$ cat src/rtl/cp0_regfile_pkg.sv
// Shared CP0 definitions: register indices, exception codes, bit-field positions
// and default constants for the coprocessor-0 register block.
package cp0_defs;
    localparam logic [4:0] REG_SR    = 5'd12;
    localparam logic [4:0] REG_CAUSE = 5'd13;
    localparam logic [4:0] REG_EPC   = 5'd14;
    localparam logic [4:0] REG_PRID  = 5'd15;

    localparam logic [4:0] EXC_INT  = 5'd0;
    localparam logic [4:0] EXC_ADEL = 5'd4;
    localparam logic [4:0] EXC_ADES = 5'd5;
    localparam logic [4:0] EXC_RI   = 5'd10;
    localparam logic [4:0] EXC_OV   = 5'd12;

    localparam int IM_HI   = 15;
    localparam int IM_LO   = 10;
    localparam int IP_HI   = 15;
    localparam int IP_LO   = 10;
    localparam int EXL_BIT = 1;
    localparam int IE_BIT  = 0;
    localparam int BD_BIT  = 31;
    localparam int EXC_HI  = 6;
    localparam int EXC_LO  = 2;

    localparam logic [31:0] HANDLER_ADDR_DEFAULT = 32'h0000_4180;
    localparam logic [31:0] PRID_DEFAULT         = 32'h2020_1210;

    // EPC always holds a word address; the low two bits are forced to zero.
    function automatic logic [31:0] word_align(input logic [31:0] addr);
        return addr & 32'hFFFF_FFFC;
    endfunction
endpackage

$ cat src/rtl/cp0_regfile_int_arb.sv
// Interrupt/exception arbitration: interrupts outrank exceptions and both are
// masked while EXL is set.
module cp0_int_arb
    import cp0_defs::*;
(
    input  logic [5:0] hw_int,
    input  logic [5:0] im,
    input  logic       ie,
    input  logic       exl,
    input  logic       err_in,
    input  logic [4:0] exc_code_in,
    output logic       int_req,
    output logic       req,
    output logic [4:0] exc_code_sel
);
    assign int_req      = (|(hw_int & im)) & ie & ~exl;
    assign req          = int_req | (err_in & ~exl);
    assign exc_code_sel = int_req ? EXC_INT : exc_code_in;
endmodule

$ cat src/rtl/cp0_regfile.sv
// Coprocessor-0 register block: SR, Cause, EPC and PRId with mfc0/mtc0/eret
// access from the M stage and a combinational redirect request to the handler.
module cp0_regfile
    import cp0_defs::*;
#(
    parameter logic [31:0] PRID         = PRID_DEFAULT,
    parameter logic [31:0] HANDLER_ADDR = HANDLER_ADDR_DEFAULT
) (
    input  logic        clk,
    input  logic        reset,
    input  logic [4:0]  A1,
    output logic [31:0] RD,
    input  logic [4:0]  A2,
    input  logic [31:0] WD,
    input  logic        We,
    input  logic        ErrIn,
    input  logic [4:0]  ExcCodeIn,
    input  logic        BDIn,
    input  logic [31:0] EPCIn,
    input  logic [5:0]  HWInt,
    input  logic        EXLClr,
    output logic        Req,
    output logic [31:0] HandlerPC,
    output logic [31:0] EPCOut
);
    logic [5:0]  im_r;
    logic        exl_r;
    logic        ie_r;
    logic        bd_r;
    logic [5:0]  ip_r;
    logic [4:0]  exc_code_r;
    logic [31:0] epc_r;

    logic        int_req_s;
    logic        req_s;
    logic [4:0]  exc_code_sel_s;
    logic [31:0] sr_word_s;
    logic [31:0] cause_word_s;

    cp0_int_arb u_arb (
        .hw_int      (HWInt),
        .im          (im_r),
        .ie          (ie_r),
        .exl         (exl_r),
        .err_in      (ErrIn),
        .exc_code_in (ExcCodeIn),
        .int_req     (int_req_s),
        .req         (req_s),
        .exc_code_sel(exc_code_sel_s)
    );

    assign sr_word_s    = {16'd0, im_r, 8'd0, exl_r, ie_r};
    assign cause_word_s = {bd_r, 15'd0, ip_r, 3'd0, exc_code_r, 2'd0};

    assign Req       = req_s;
    assign HandlerPC = HANDLER_ADDR;
    assign EPCOut    = epc_r;

    // Register state: exception entry has priority over mtc0 and eret, which
    // are being flushed when Req is high.
    always_ff @(posedge clk) begin
        if (!reset) begin
            im_r       <= 6'd0;
            exl_r      <= 1'b0;
            ie_r       <= 1'b0;
            bd_r       <= 1'b0;
            ip_r       <= 6'd0;
            exc_code_r <= 5'd0;
            epc_r      <= 32'd0;
        end else begin
            ip_r <= HWInt;
            if (req_s) begin
                exl_r      <= 1'b1;
                exc_code_r <= exc_code_sel_s;
                bd_r       <= BDIn;
                epc_r      <= word_align(EPCIn);
            end else begin
                if (We && (A2 == REG_SR)) begin
                    im_r  <= WD[IM_HI:IM_LO];
                    ie_r  <= WD[IE_BIT];
                    exl_r <= EXLClr ? 1'b0 : WD[EXL_BIT];
                end else if (EXLClr) begin
                    exl_r <= 1'b0;
                end else begin
                    exl_r <= exl_r;
                end
                if (We && (A2 == REG_EPC)) begin
                    epc_r <= word_align(WD);
                end else begin
                    epc_r <= epc_r;
                end
            end
        end
    end

    // mfc0 read port, no bypass from a same-cycle write.
    always_comb begin
        RD = 32'd0;
        case (A1)
            REG_SR:    RD = sr_word_s;
            REG_CAUSE: RD = cause_word_s;
            REG_EPC:   RD = epc_r;
            REG_PRID:  RD = PRID;
            default:   RD = 32'd0;
        endcase
    end
endmodule

$ cat config.mk
export PLATFORM = asap7
export DESIGN_NAME = cp0_regfile
export DESIGN_NICKNAME = d
export VERILOG_FILES = /design/src/rtl/cp0_regfile_pkg.sv /design/src/rtl/cp0_regfile_int_arb.sv /design/src/rtl/cp0_regfile.sv
export SDC_FILE = /design/constraint.sdc
export NUM_CORES = 1
export LEC_CHECK = 0
export BUFFER_PORTS_ARGS = -buffer_cell BUFx4_ASAP7_75t_R
export CORE_UTILIZATION = 50
export CORNER = BC
export DETAILED_ROUTE_END_ITERATION = 6
export PLACE_DENSITY = 0.94
export SYNTH_ARGS = -nofsm -noshare
export SYNTH_HDL_FRONTEND = slang
export SYNTH_HIERARCHICAL = 1
export SYNTH_MINIMUM_KEEP_SIZE = 0
export SYNTH_SLANG_ARGS = --single-unit
$ cat constraint.sdc
# times in ps, capacitances in fF
create_clock -name clk -period 415 [get_ports clk]
set_clock_uncertainty 10 [all_clocks]
set_input_delay 41.5 -clock clk [delete_from_list [all_inputs] [get_ports clk]]
set_output_delay 41.5 -clock clk [all_outputs]
set_load 1 [all_outputs]
Yosys cells after proc, flatten, opt, wreduce, memory -nomap -nowiden:

Cells that the tools add are included.

* flip-flop bits (word level): 50
* input port bits: 91
* output and inout bits: 97
* word-level logic and storage cells: 34

* equality and inequality tests: 6
* mux-type cells: 8
* bitwise operators: 7
* reduce and logical (&&, ||, !) cells: 6

Operators by type and width (number)
* 32-bit case mux with 4 select lines: 1
* 32-bit 2-to-1 mux: 2
* 5-bit by 4-bit == test with 1-bit output, second input constant: 6
* 6-bit AND: 1
* 6-bit OR reduction: 1
* 5-bit 2-to-1 mux: 1
* 1-bit 2-to-1 mux: 4
* 1-bit AND: 3
* 3-bit nonzero test: 1
* 1-bit logical AND: 2
* 1-bit NOT: 2
* 2-bit AND reduction: 1
* 2-bit nonzero test: 1
* 1-bit bitwise OR: 1

Depth between registers and ports, before layout:

Gate-level depths: netlist of run 1.

* depth in word-level cells: 7
* depth in mapped cells: 9
* depth with buffers taken out: 7

Hierarchy:

Netlist of run 1, hierarchy kept.

By module, submodules not included
* cp0_regfile: times used 1, cells an instance 372, area an instance 42.340 sq um, seq. area each 14.580 sq um
* cp0_int_arb: times used 1, cells an instance 15, area an instance 1.764 sq um, seq. area each 0.000 sq um

Worst setup path before layout of run 1:

No wires, ideal clock.

* path kind: register to register
* start: register im_r[4]
* end: register epc_r[16], in the netlist EPCOut[16]
* library setup time: 15.3 ps
* arrival: 188.2 ps
* required time: 389.7 ps
* setup slack: 201.5 ps
* stages on the path, launching flop included: 10
* buffers on the path: 2
* clock period less this slack: 213.5 ps
* cell sequence: DFFHQNx1 > INVx1 > AOI22x1 > AO31x2 > AOI21x1 > INVx1 > BUFx2 > BUFx2 > OA21x2 > AND3x1

* cells in the longest elaborated chain, start to end: 6
* elaborated cells between the ends (all ways): 7
* classes of those cells: mux: 1; bitwise: 4; reduce/logical: 2

RTL lines
* from (decl): RTL line cp0_regfile.sv:26 `logic [5:0] im_r;`
* from (signal assigned): RTL line cp0_regfile.sv:79 `im_r <= WD[IM_HI:IM_LO];`
* 6-bit AND *: RTL line cp0_regfile_int_arb.sv:16 `assign int_req = (|(hw_int & im)) & ie & ~exl;`
* 6-bit OR reduction *: RTL line cp0_regfile_int_arb.sv:16
* 1-bit AND * (2 in series): RTL line cp0_regfile_int_arb.sv:16
* 1-bit bitwise OR *: RTL line cp0_regfile_int_arb.sv:17 `assign req = int_req | (err_in & ~exl);`
* via Req: RTL line cp0_regfile.sv:22 `output logic Req,`
* 32-bit 2-to-1 mux / 2-bit nonzero test (equally long branches)
* to (signal assigned): RTL line cp0_regfile.sv:76 `epc_r <= word_align(EPCIn);`
* to (signal assigned): RTL line cp0_regfile.sv:88 `epc_r <= word_align(WD);`
* to (signal assigned): RTL line cp0_regfile.sv:90 `epc_r <= epc_r;`
* to (decl): RTL line cp0_regfile.sv:32 `logic [31:0] epc_r;`

Mark *: on every way through the listed nets, which the timed path passes. The rest lies on a longest branch.
A chain may end at the register's enable or synchronous reset.

Worst setup path in the final report of run 1:

* start: register im_r[2]
* end: register epc_r[3], in the netlist EPCOut[3]

* cells in the longest elaborated chain, start to end: 6
* elaborated cells between the ends (all ways): 7
* classes of those cells: mux: 1; bitwise: 4; reduce/logical: 2

RTL lines (RTL line)
* 6-bit AND *: cp0_regfile_int_arb.sv:16
* 6-bit OR reduction *: cp0_regfile_int_arb.sv:16
* 1-bit AND * (2 in series): cp0_regfile_int_arb.sv:16
* 1-bit bitwise OR *: cp0_regfile_int_arb.sv:17
* 32-bit 2-to-1 mux / 2-bit nonzero test (equally long branches)

Every way passes the cells marked *; elsewhere a longest branch is shown, timed or not.

==> results of run 1 <==
per-layer routing:
| layer | share of wire | global-route usage | vias up |
|---|---|---|---|
| M4 | 0.15 | 0.0537 | 101 |
| M1 | - | - | 1512 |
| M5 | 0.081 | 0.0464 | 0 |
| M3 | 0.44 | 0.209 | 331 |
| M7 | 0 | 0 | - |
| M6 | 0 | 0 | 0 |
| M2 | 0.33 | 0.223 | 1936 |
registers in the layout (all words and copies together) (netlist names):
signal	count
im_r	6
exl_r	1
bd_r	1
exc_code_r	5
EPCOut	30
ie_r	1
ip_r	6
critical path, stage by stage (launching register included):
cell and delay [ps]:
DFFHQNx1 47, INVx1 13, AOI22x1 16, AO31x2 19, AOI21x1 8, BUFx6f 19, INVx1 73, BUFx3 44
OA21x2 27, AND3x1 18
stage by stage:
step	util	area, µm²	hold WS (ps)	power (mW)
floorplan	-	45.4	33.7	0.290
global placement	0.676	58.0	46.6	0.337
detailed placement	0.676	58.0	46.5	0.339
CTS	0.684	58.6	3.70	0.419
global route	0.684	58.6	1.53	0.431
finish	0.684	58.6	4.08	0.419
worst min-delay path by stage:
stage | cells past startpoint | endpoint | startpoint
2_1_floorplan | 1 | ip_r[0] | HWInt[0]
3_3_place_gp | 2 | im_r[1] | im_r[1]
3_5_place_dp | 2 | ie_r | ie_r
4_1_cts | 2 | ip_r[3] | HWInt[3]
5_1_grt | 2 | ip_r[3] | HWInt[3]
6_report | 2 | ip_r[3] | HWInt[3]
area by class of cell:
| cell class | count | area [µm²] |
|---|---|---|
| fillers | 468 | 27.1 |
| inverters | 52 | 2.27 |
| tie cells | 34 | 1.49 |
| repair buffers | 153 | 15.6 |
| flip-flops and latches | 50 | 14.6 |
| clock buffers | 6 | 0.481 |
| multi-input cells | 218 | 22.0 |
| clock inverters | 2 | 0.146 |
| well taps | 68 | 1.98 |
cells in the final DEF (no fill, tap or decap), types with 6 or more instances in the layout:
master,count
DFFHQNx1,50
NAND2x1,15
OA21x2,30
OR3x1,49
INVx1,52
AND3x1,53
AND2x2,16
TIELOx1,31
BUFx4,151
OA211x2,15
AO221x2,6
AND4x1,7
where the power goes:
part / internal, mW / total (mW) / leakage, nW / switching, mW
clock network: 0.0252 / 0.0866 / 0.402 / 0.0613
logic: 0.0763 / 0.129 / 30.1 / 0.0529
registers: 0.197 / 0.204 / 8.07 / 0.00612
total: 0.299 / 0.419 / 38.6 / 0.120
==> summary.md, run 1 <==
| Metric | Value |
|---|---|
| Final Setup Violations | 0 |
| First-pass GRT wire length | 1.79 mm |
| Port-buffer cells | 151 |
| Ys Warns | 33 |
| Min Clock Period, post-route | around 350 ps |
| Highest clock rate | 2.85 GHz |
| Syn Area/Cell | 0.114 µm² |
| Drt total wl | between 1 and 1.5 mm |
| CP max FO | 58 |
| Crit Path Category | reg -> reg |
| Chip height | 11.4 µm |
| Mapped cell area | ~44 µm² |
| FF-to-FF setup slack | 65 ps |
| Die span in x | approximately 11 µm |
| Ports | between 150 and 200 |
| Period utilization | 0.844 |
| Placed cell count | 575 |
| Die area | between 100 and 150 µm² |
| Gr ovfl total | 0 |
| Clock Sinks | 50 |
| Max-slew violations | 0 |
| Critical Path End | EPCOut[3] |
| Max VDD drop | 1.98 mV |
| Vias in the first global route | 3839 |
| M3 WL | 512 µm |
| Via/cell ratio | 6.66 |
| CTS H-tree depth | 2 |
| CP Launch Type | flop |
| Area grow syn2layout | 33.2% |
| Worst R2R Path Depth | 9 |
| Setup WS pre-CTS | 106 ps |
| Maximum number of pins on one net before global-route repair | 65 |
| Worst Path Required | 439 ps |
| Max_slew headroom | 0.488 |
| TNS Setup | 0 ps |
| Proportion of layout cells with a drive suffix above 1 | 0.462 |
| Max-Cap Viols | 0 |
| Critical Path Source | im_r[2] |
| Initial detailed-routing violation count | 75 |
| PostCTS Resize Cnt | 0 |
| Drt pass-1 iters | 4 |
| Final nets | 605 |
| Critical R2R Capture | EPCOut[3] |
| Cts hold-fix bufs | 0 |
| Final Hold Fails | 0 |
| Row cnt | 34 |
| PwrDens | 7150 nW/µm² |
| Clock root cell | BUFx2 |
| Core footprint | 85.8 µm² |
| Worst-Margin Slew | 164 ps |
| M2 wire length | between 300 and 400 µm |
| Status | complete, no violations |
| Leakage | 38.6 nW |
| Post-Layout Cell Count | approximately 600 |
| Post-DP HPWL | 903 µm |
| Avg WL per Cell | 2.00 µm |
| Number of buffers created by CTS | 5 |
| Reg2Reg Launch Point | im_r[2] |
| Post-CTS setup buffers | 0 |
| Critical path endpoint category | flop |
| Clock-pin slew on the worst setup and hold paths | 35 ps |
| Initial Util | 0.513 |
| Total number of vias | 3880 |
| Gr usage total | 0.108 |
| Hold WC Path Type | in -> reg |
| Antenna diode count | 0 |
| Crit path DAT | 374 ps |
| M4 WL | 173 µm |
| Final Wtd Congestion | 0.567 |
| Residual DRC | 0 |
| Worst-skew pair later-pin latency | ~43 ps |
| Gate Count Post-Synth | 386 |
| DRT antenna net count | 0 |
| RSZ-0062 raised after global routing | no |
| CTS tree | built |
| Maximum root-to-sink buffer count | 2 |
| Final worst setup slack | 64.6 ps |
No activity file was read; power rests on OpenSTA's default activity.
==> run 2: changes to the inputs <==
--- a/config.mk
+++ b/config.mk
@@ -6,10 +6,10 @@
 export NUM_CORES = 1
 export LEC_CHECK = 0
 export BUFFER_PORTS_ARGS = -buffer_cell BUFx4_ASAP7_75t_R
-export CORE_UTILIZATION = 50
+export CORE_UTILIZATION = 42
 export CORNER = BC
 export DETAILED_ROUTE_END_ITERATION = 6
-export PLACE_DENSITY = 0.94
+export PLACE_DENSITY = 0.85
 export SYNTH_ARGS = -nofsm -noshare
 export SYNTH_HDL_FRONTEND = slang
 export SYNTH_HIERARCHICAL = 1
==> constraint.sdc (replaced) <==
# times in ps, capacitances in fF
create_clock -name clk -period 298 [get_ports clk]
set_clock_uncertainty 10 [all_clocks]
set_input_delay 29.8 -clock clk [delete_from_list [all_inputs] [get_ports clk]]
set_output_delay 29.8 -clock clk [all_outputs]
set_load 1 [all_outputs]
==> run 2 against run 1 <==
Against the previous run:
- critical path depth is 3 lower
- utilization is 9.2 points lower
- sequential cell count stayed put
- register-to-register slack worse by 9.8 ps
- clock power is 48% higher
- final cell count is 4.3% higher
- worst hold slack worse by 1.8 ps
- first-iteration DRC count is 1.3% lower
- largest cell class unchanged
==> summary.md, run 2 (synthesis gave the netlist of run 1 again) <==
| Metric | Value |
|---|---|
| Status | complete, no violations |
| FF-to-FF setup slack | roughly 55 ps |
| Final worst setup slack | 39.6 ps |
| Final Hold Fails | 0 |
| Period utilization | 0.867 |
| Max layer used | M5 |
| Critical R2R Capture | EPCOut[2] |
| Hold Path Origin | HWInt[1] |
| Internal Power | 418 µW |
| Comb pwr share | 0.311 |
| Max-Cap Viols | 0 |
| PwrDens | 9900 nW/µm² |
| Placed cell count | 585 |
| Core footprint | 102 µm² |
| Setup WS pre-CTS | 58.6 ps |
| Fin area | 60.3 µm² |
| Die area | 150 µm² |
| Crit-path slowest cell | DFFHQNx1 |
| Gr ovfl total | 0 |
| Maximum root-to-sink buffer count | 2 |
| First-pass GRT wire length | between 1.5 and 2 mm |
| Max-slew violations | 0 |
| Placed cell area | 58.5 µm² |
| Register area | 14.6 µm² |
| Post-DP HPWL | 946 µm |
| Critical path endpoint category | output port |
| Residual DRC | 0 |
| DRT antenna net count | 0 |
| Reg power frac | 0.475 |
| Worst hold path cell count | 3 |
| Hold EP | ip_r[1] |
| Clock Sinks | 50 |
| Gr usage total | 0.0965 |
| Final design utilization | 0.591 |
| Worst-Margin Slew | ~96 ps |
| Maximum number of pins on one net before global-route repair | 65 |
| Initial detailed-routing violation count | 74 |
| Area grow syn2layout | 37.0% |
| Hold WC Path Type | in -> reg |
| Commonest non-fill, non-tap cell in the layout | BUFx4 |
| Number of buffers created by CTS | 5 |
| Final Wtd Congestion | 0.548 |
| Clock root cell | BUFx2 |
| Post-CTS setup buffers | 0 |
| Worst path max stage delay | ~46 ps |
| Via/cell ratio | 6.58 |
| Leakage | between 30 and 40 nW |
| Vias in the first global route | 3901 |
| Family with the most delay on the worst path | buffers and inverters |
| Chip height | 12.2 µm |
| Clock-pin slew on the worst setup and hold paths | between 30 and 40 ps |
| Final nets | 624 |
| Die span in x | 12.2 µm |
| CP max FO | 33 |
| Ports | 188 |
| Min Clock Period, post-route | 258 ps |
| Total power | 597 µW |
| Worst Path Required | 258 ps |
| Area of the multi-input gates | about 22 µm² |
| P_sw | about 180 µW |
| Max_slew headroom | 0.700 |
| Worst R2R Path Depth | 8 |
| CP Launch Type | flop |
| Sw Ratio | 0.300 |
| Clock power share | 0.214 |
| Initial Util | 0.432 |
| Max reg flops | 30 |
| Max VDD drop | 3.61 mV |
| Post-Layout Cell Count | 608 |
| RSZ-0062 raised after global routing | no |
| Avg WL per Cell | 2.00 µm |
| M4 WL | between 100 and 150 µm |
| Proportion of layout cells with a drive suffix above 1 | 0.481 |
| Reg2Reg Launch Point | im_r[2] |
| Worst hold slack | roughly 2.3 ps |
| TNS Setup | 0 ps |
| CTS tree | built |
| Port-buffer cells | 151 |
| Most frequent cells in the layout | 151 x BUFx4, 53 x AND3x1, 52 x INVx1, 50 x DFFHQNx1, 49 x OR3x1 |
| Drt pass-1 iters | 4 |
| Total number of vias | 4002 |
| WP buf/inv | 3 |
| CP Cell Sequence | INVx1, AOI22x1, AO31x2, AOI21x1, BUFx3, BUFx4 |
| CTS H-tree depth | 2 |
| Final Setup Violations | 0 |
| Row cnt | 37 |
| Fill cells | 572 |
| Highest clock rate | 3.87 GHz |
| Crit Path Category | reg -> out |
| M2 wire length | approximately 430 µm |
| Drt total wl | 1.22 mm |
| M3 WL | about 560 µm |
| Crit path DAT | approximately 220 ps |
| Antenna diode count | 0 |
| Worst-skew pair later-pin latency | ~45 ps |
## run 2: how the worst max path moves through the flow
stage	startpoint	endpoint	slack (ps)	cells past startpoint
final	im_r[1]	Req	40	6
after global routing	im_r[1]	Req	28	6
after floorplan	im_r[4]	EPCOut[16]	85	9
after CTS	im_r[2]	Req	38	6
after detailed placement	im_r[2]	EPCOut[26]	59	8
after global placement	im_r[2]	EPCOut[24]	63	8
## run 2: worst min-delay path, delay by kind of cell
family / cells / cell delay [ps]
simple gates: 1 / 14
buf+inv: 2 / 28
## run 2: layout make-up
| class | instances | area share |
|---|---|---|
| clock buffer | 5 | 0.00605 |
| clock inverter | 3 | 0.00508 |
| inverter | 52 | 0.0377 |
| multi-input combinational | 218 | 0.365 |
| sequential | 50 | 0.242 |
| tap | 74 | 0.0358 |
| tie | 34 | 0.0247 |
| timing repair buffer | 172 | 0.283 |
## run 2: per-layer routing
metal  vias to the layer above  global-route usage
M4                         108              0.0425
M1                        1550                   -
M6                           0                   0
M5                           0              0.0379
M7                           -                   0
M2                        2022               0.203
M3                         322               0.189
## run 2: timing repair
item                                    4_1_cts  5_1_grt
hold buffers                                 14        1
endpoints found under the setup margin        0        0
hold endpoints to repair                     14        1
gates resized for setup                       0        0
## run 2: power by group through the flow
stage                     registers [mW]  clock network [mW]  logic (mW)
after floorplan                    0.292                   0       0.112
after global placement             0.292                   0       0.179
after detailed placement           0.293                   0       0.181
after CTS                          0.284               0.130       0.185
after global routing               0.285               0.135       0.194
final                              0.284               0.128       0.186
==> run 3: changes to the inputs <==
--- a/config.mk
+++ b/config.mk
@@ -5,11 +5,12 @@
 export SDC_FILE = /design/constraint.sdc
 export NUM_CORES = 1
 export LEC_CHECK = 0
+export ABC_AREA = 1
 export BUFFER_PORTS_ARGS = -buffer_cell BUFx4_ASAP7_75t_R
-export CORE_UTILIZATION = 42
+export CORE_UTILIZATION = 45
 export CORNER = BC
 export DETAILED_ROUTE_END_ITERATION = 6
-export PLACE_DENSITY = 0.85
+export PLACE_DENSITY = 0.86
 export SYNTH_ARGS = -nofsm -noshare
 export SYNTH_HDL_FRONTEND = slang
 export SYNTH_HIERARCHICAL = 1
==> run 3 against run 2 <==
Against the previous run:
- power increased by 16%
- critical path type unchanged
- register-to-register slack got worse by 12 ps
- clock power increased by 30%
- setup slack got worse by 14 ps
- synthesized cell count increased by 18%
- wire length decreased by 1.5%
- via count increased by 0.27%
- critical endpoint unchanged
- cell area increased by 19%
- maximum frequency decreased by 5.3%
- sequential share of layout area decreased by 3.8 points
==> summary.md, run 3 <==
| Metric | Value |
|---|---|
| Initial Util | 0.463 |
| Reg2Reg Launch Point | exl_r |
| Row cnt | 40 |
| Worst hold path cell count | 3 |
| PwrDens | slightly below 10000 nW/µm² |
| Final Hold Fails | 0 |
| Highest clock rate | 3.67 GHz |
| Avg WL per Cell | 1.75 µm |
| Clock root cell | BUFx4 |
| Final Setup Violations | 0 |
| Proportion of layout cells with a drive suffix above 1 | 0.498 |
| Sw Ratio | 0.306 |
| Gr ovfl total | 0 |
| Vias in the first global route | approximately 4200 |
| Ys Warns | 33 |
| Worst-skew pair later-pin latency | 45 ps |
| Worst R2R Path Depth | 10 |
| Min Clock Period, post-route | 273 ps |
| Core footprint | roughly 120 µm² |
| Critical Path Source | im_r[0] |
| Ports | between 150 and 200 |
| CTS H-tree depth | 2 |
| Port-buffer cells | around 150 |
| CP Launch Type | flop |
| Internal Power | between 400 and 500 µW |
| Maximum number of pins on one net before global-route repair | 61 |
| Drt pass-1 iters | 2 |
| Final Wtd Congestion | around 0.54 |
| Residual DRC | 0 |
| Area grow syn2layout | 30.5% |
| Reg power frac | 0.415 |
| Period utilization | 0.916 |
| Number of buffers created by CTS | 5 |
| CP Cell Sequence | INVx1, NAND2x1, NAND2x2, NOR3x1, OAI21x1, BUFx3, BUFx4 |
| Placed cell area | 69.8 µm² |
| Critical path endpoint category | output port |
| Max layer used | M5 |
| Commonest non-fill, non-tap cell in the layout | BUFx4 |
| Hold WC Path Type | in -> reg |
| Gr usage total | 0.0880 |
| Die area | 170 µm² |
| M2 wire length | 394 µm |
| Clock power share | 0.241 |
| Crit path DAT | 233 ps |
| Max VDD drop | ~4.7 mV |
| Gate Count Post-Synth | 455 |
| Max reg flops | 30 |
| M4 WL | 143 µm |
| Cts hold-fix bufs | 9 |
| Max-Cap Viols | 0 |
| Max-slew violations | 0 |
| Via/cell ratio | 5.86 |
| P_sw | 211 µW |
| DRT antenna net count | 0 |
| Most frequent cells in the layout | 156 x BUFx4, 66 x AND2x2, 60 x INVx1, 50 x DFFHQNx1, 44 x AOI21x1 |
| Worst path max stage delay | 42 ps |
| PostCTS Resize Cnt | 0 |
| Drt total wl | approximately 1.2 mm |
| Mapped cell area | 54.9 µm² |
| Fin area | 71.6 µm² |
| Post-CTS setup buffers | 0 |
| M3 WL | ~560 µm |
| Final nets | 696 |
| Total number of vias | 4013 |
| Antenna diode count | 0 |
| RSZ-0062 raised after global routing | no |
| TNS Setup | 0 ps |
| Critical R2R Capture | EPCOut[25] |
| Chip height | around 13 µm |
| Comb pwr share | 0.344 |
| Crit-path slowest cell | BUFx3 |
| Initial detailed-routing violation count | 60 |
| Die span in x | 13.0 µm |
| CTS tree | built |
| Maximum root-to-sink buffer count | 2 |
| Status | complete, no violations |
| Crit Path Category | reg -> out |
| Leakage | 45.3 nW |
| Worst Path Required | 258 ps |
| Max_slew headroom | 0.578 |
| Clock-pin slew on the worst setup and hold paths | 23 ps |
| Critical Path End | Req |
| Worst-Margin Slew | approximately 130 ps |
| Post-DP HPWL | 1.01 mm |
| Clock Sinks | 50 |
| First-pass GRT wire length | 1.93 mm |
| Syn Area/Cell | about 0.12 µm² |
| CP max FO | 39 |
| FF-to-FF setup slack | 43 ps |
run 3: layout make-up:
type,instances,area (µm²)
fill,615,46.8
inverter,63,2.84
multi-input combinational,283,32.5
tie,34,1.49
tap,80,2.33
clock buffer,7,0.977
timing repair buffer,168,16.9
sequential,50,14.6
run 3: worst min-delay path by stage:
stage	from	end	slack, ps
after floorplan	HWInt[0]	ip_r[0]	22
after global placement	ie_r	ie_r	36
after detailed placement	ie_r	ie_r	38
after CTS	WD[12]	im_r[2]	0.002
after global routing	WD[11]	im_r[1]	0.3
final	WD[11]	im_r[1]	1
run 3: critical path, delay by kind of cell, from the launching register on:
kind | cells | cell delay, ps
buffers and inverters | 3 | 91
AND/OR/NAND/NOR | 3 | 40
flip-flops | 1 | 37
AO/OA/AOI/OAI | 1 | 14
run 3: per-stage QoR:
step                      setup WS (ps)  hold WS (ps)   util  instances  total power [mW]
after detailed placement           61.7          37.6  0.589        666             0.531
after global placement             62.7          36.0  0.589        666             0.528
after CTS                          25.6       0.00225  0.603        682             0.692
after floorplan                    78.9          22.0      -        487             0.459
after global routing               16.4         0.267  0.605        685             0.711
final                              25.2          1.44  0.605        685             0.690
run 3: power by group through the flow:
stage / logic, mW / clock network [mW] / registers [mW]
after global routing: 0.249 / 0.175 / 0.287
after CTS: 0.238 / 0.167 / 0.287
after global placement: 0.232 / 0 / 0.296
final: 0.238 / 0.167 / 0.286
after floorplan: 0.164 / 0 / 0.295
after detailed placement: 0.235 / 0 / 0.296
run 3: routing by layer:
layer | vias to the layer above | GRT usage
M7 | - | 0
M6 | 0 | 0
M5 | 0 | 0.0381
M4 | 112 | 0.0417
M3 | 255 | 0.178
M2 | 1988 | 0.174
M1 | 1658 | -
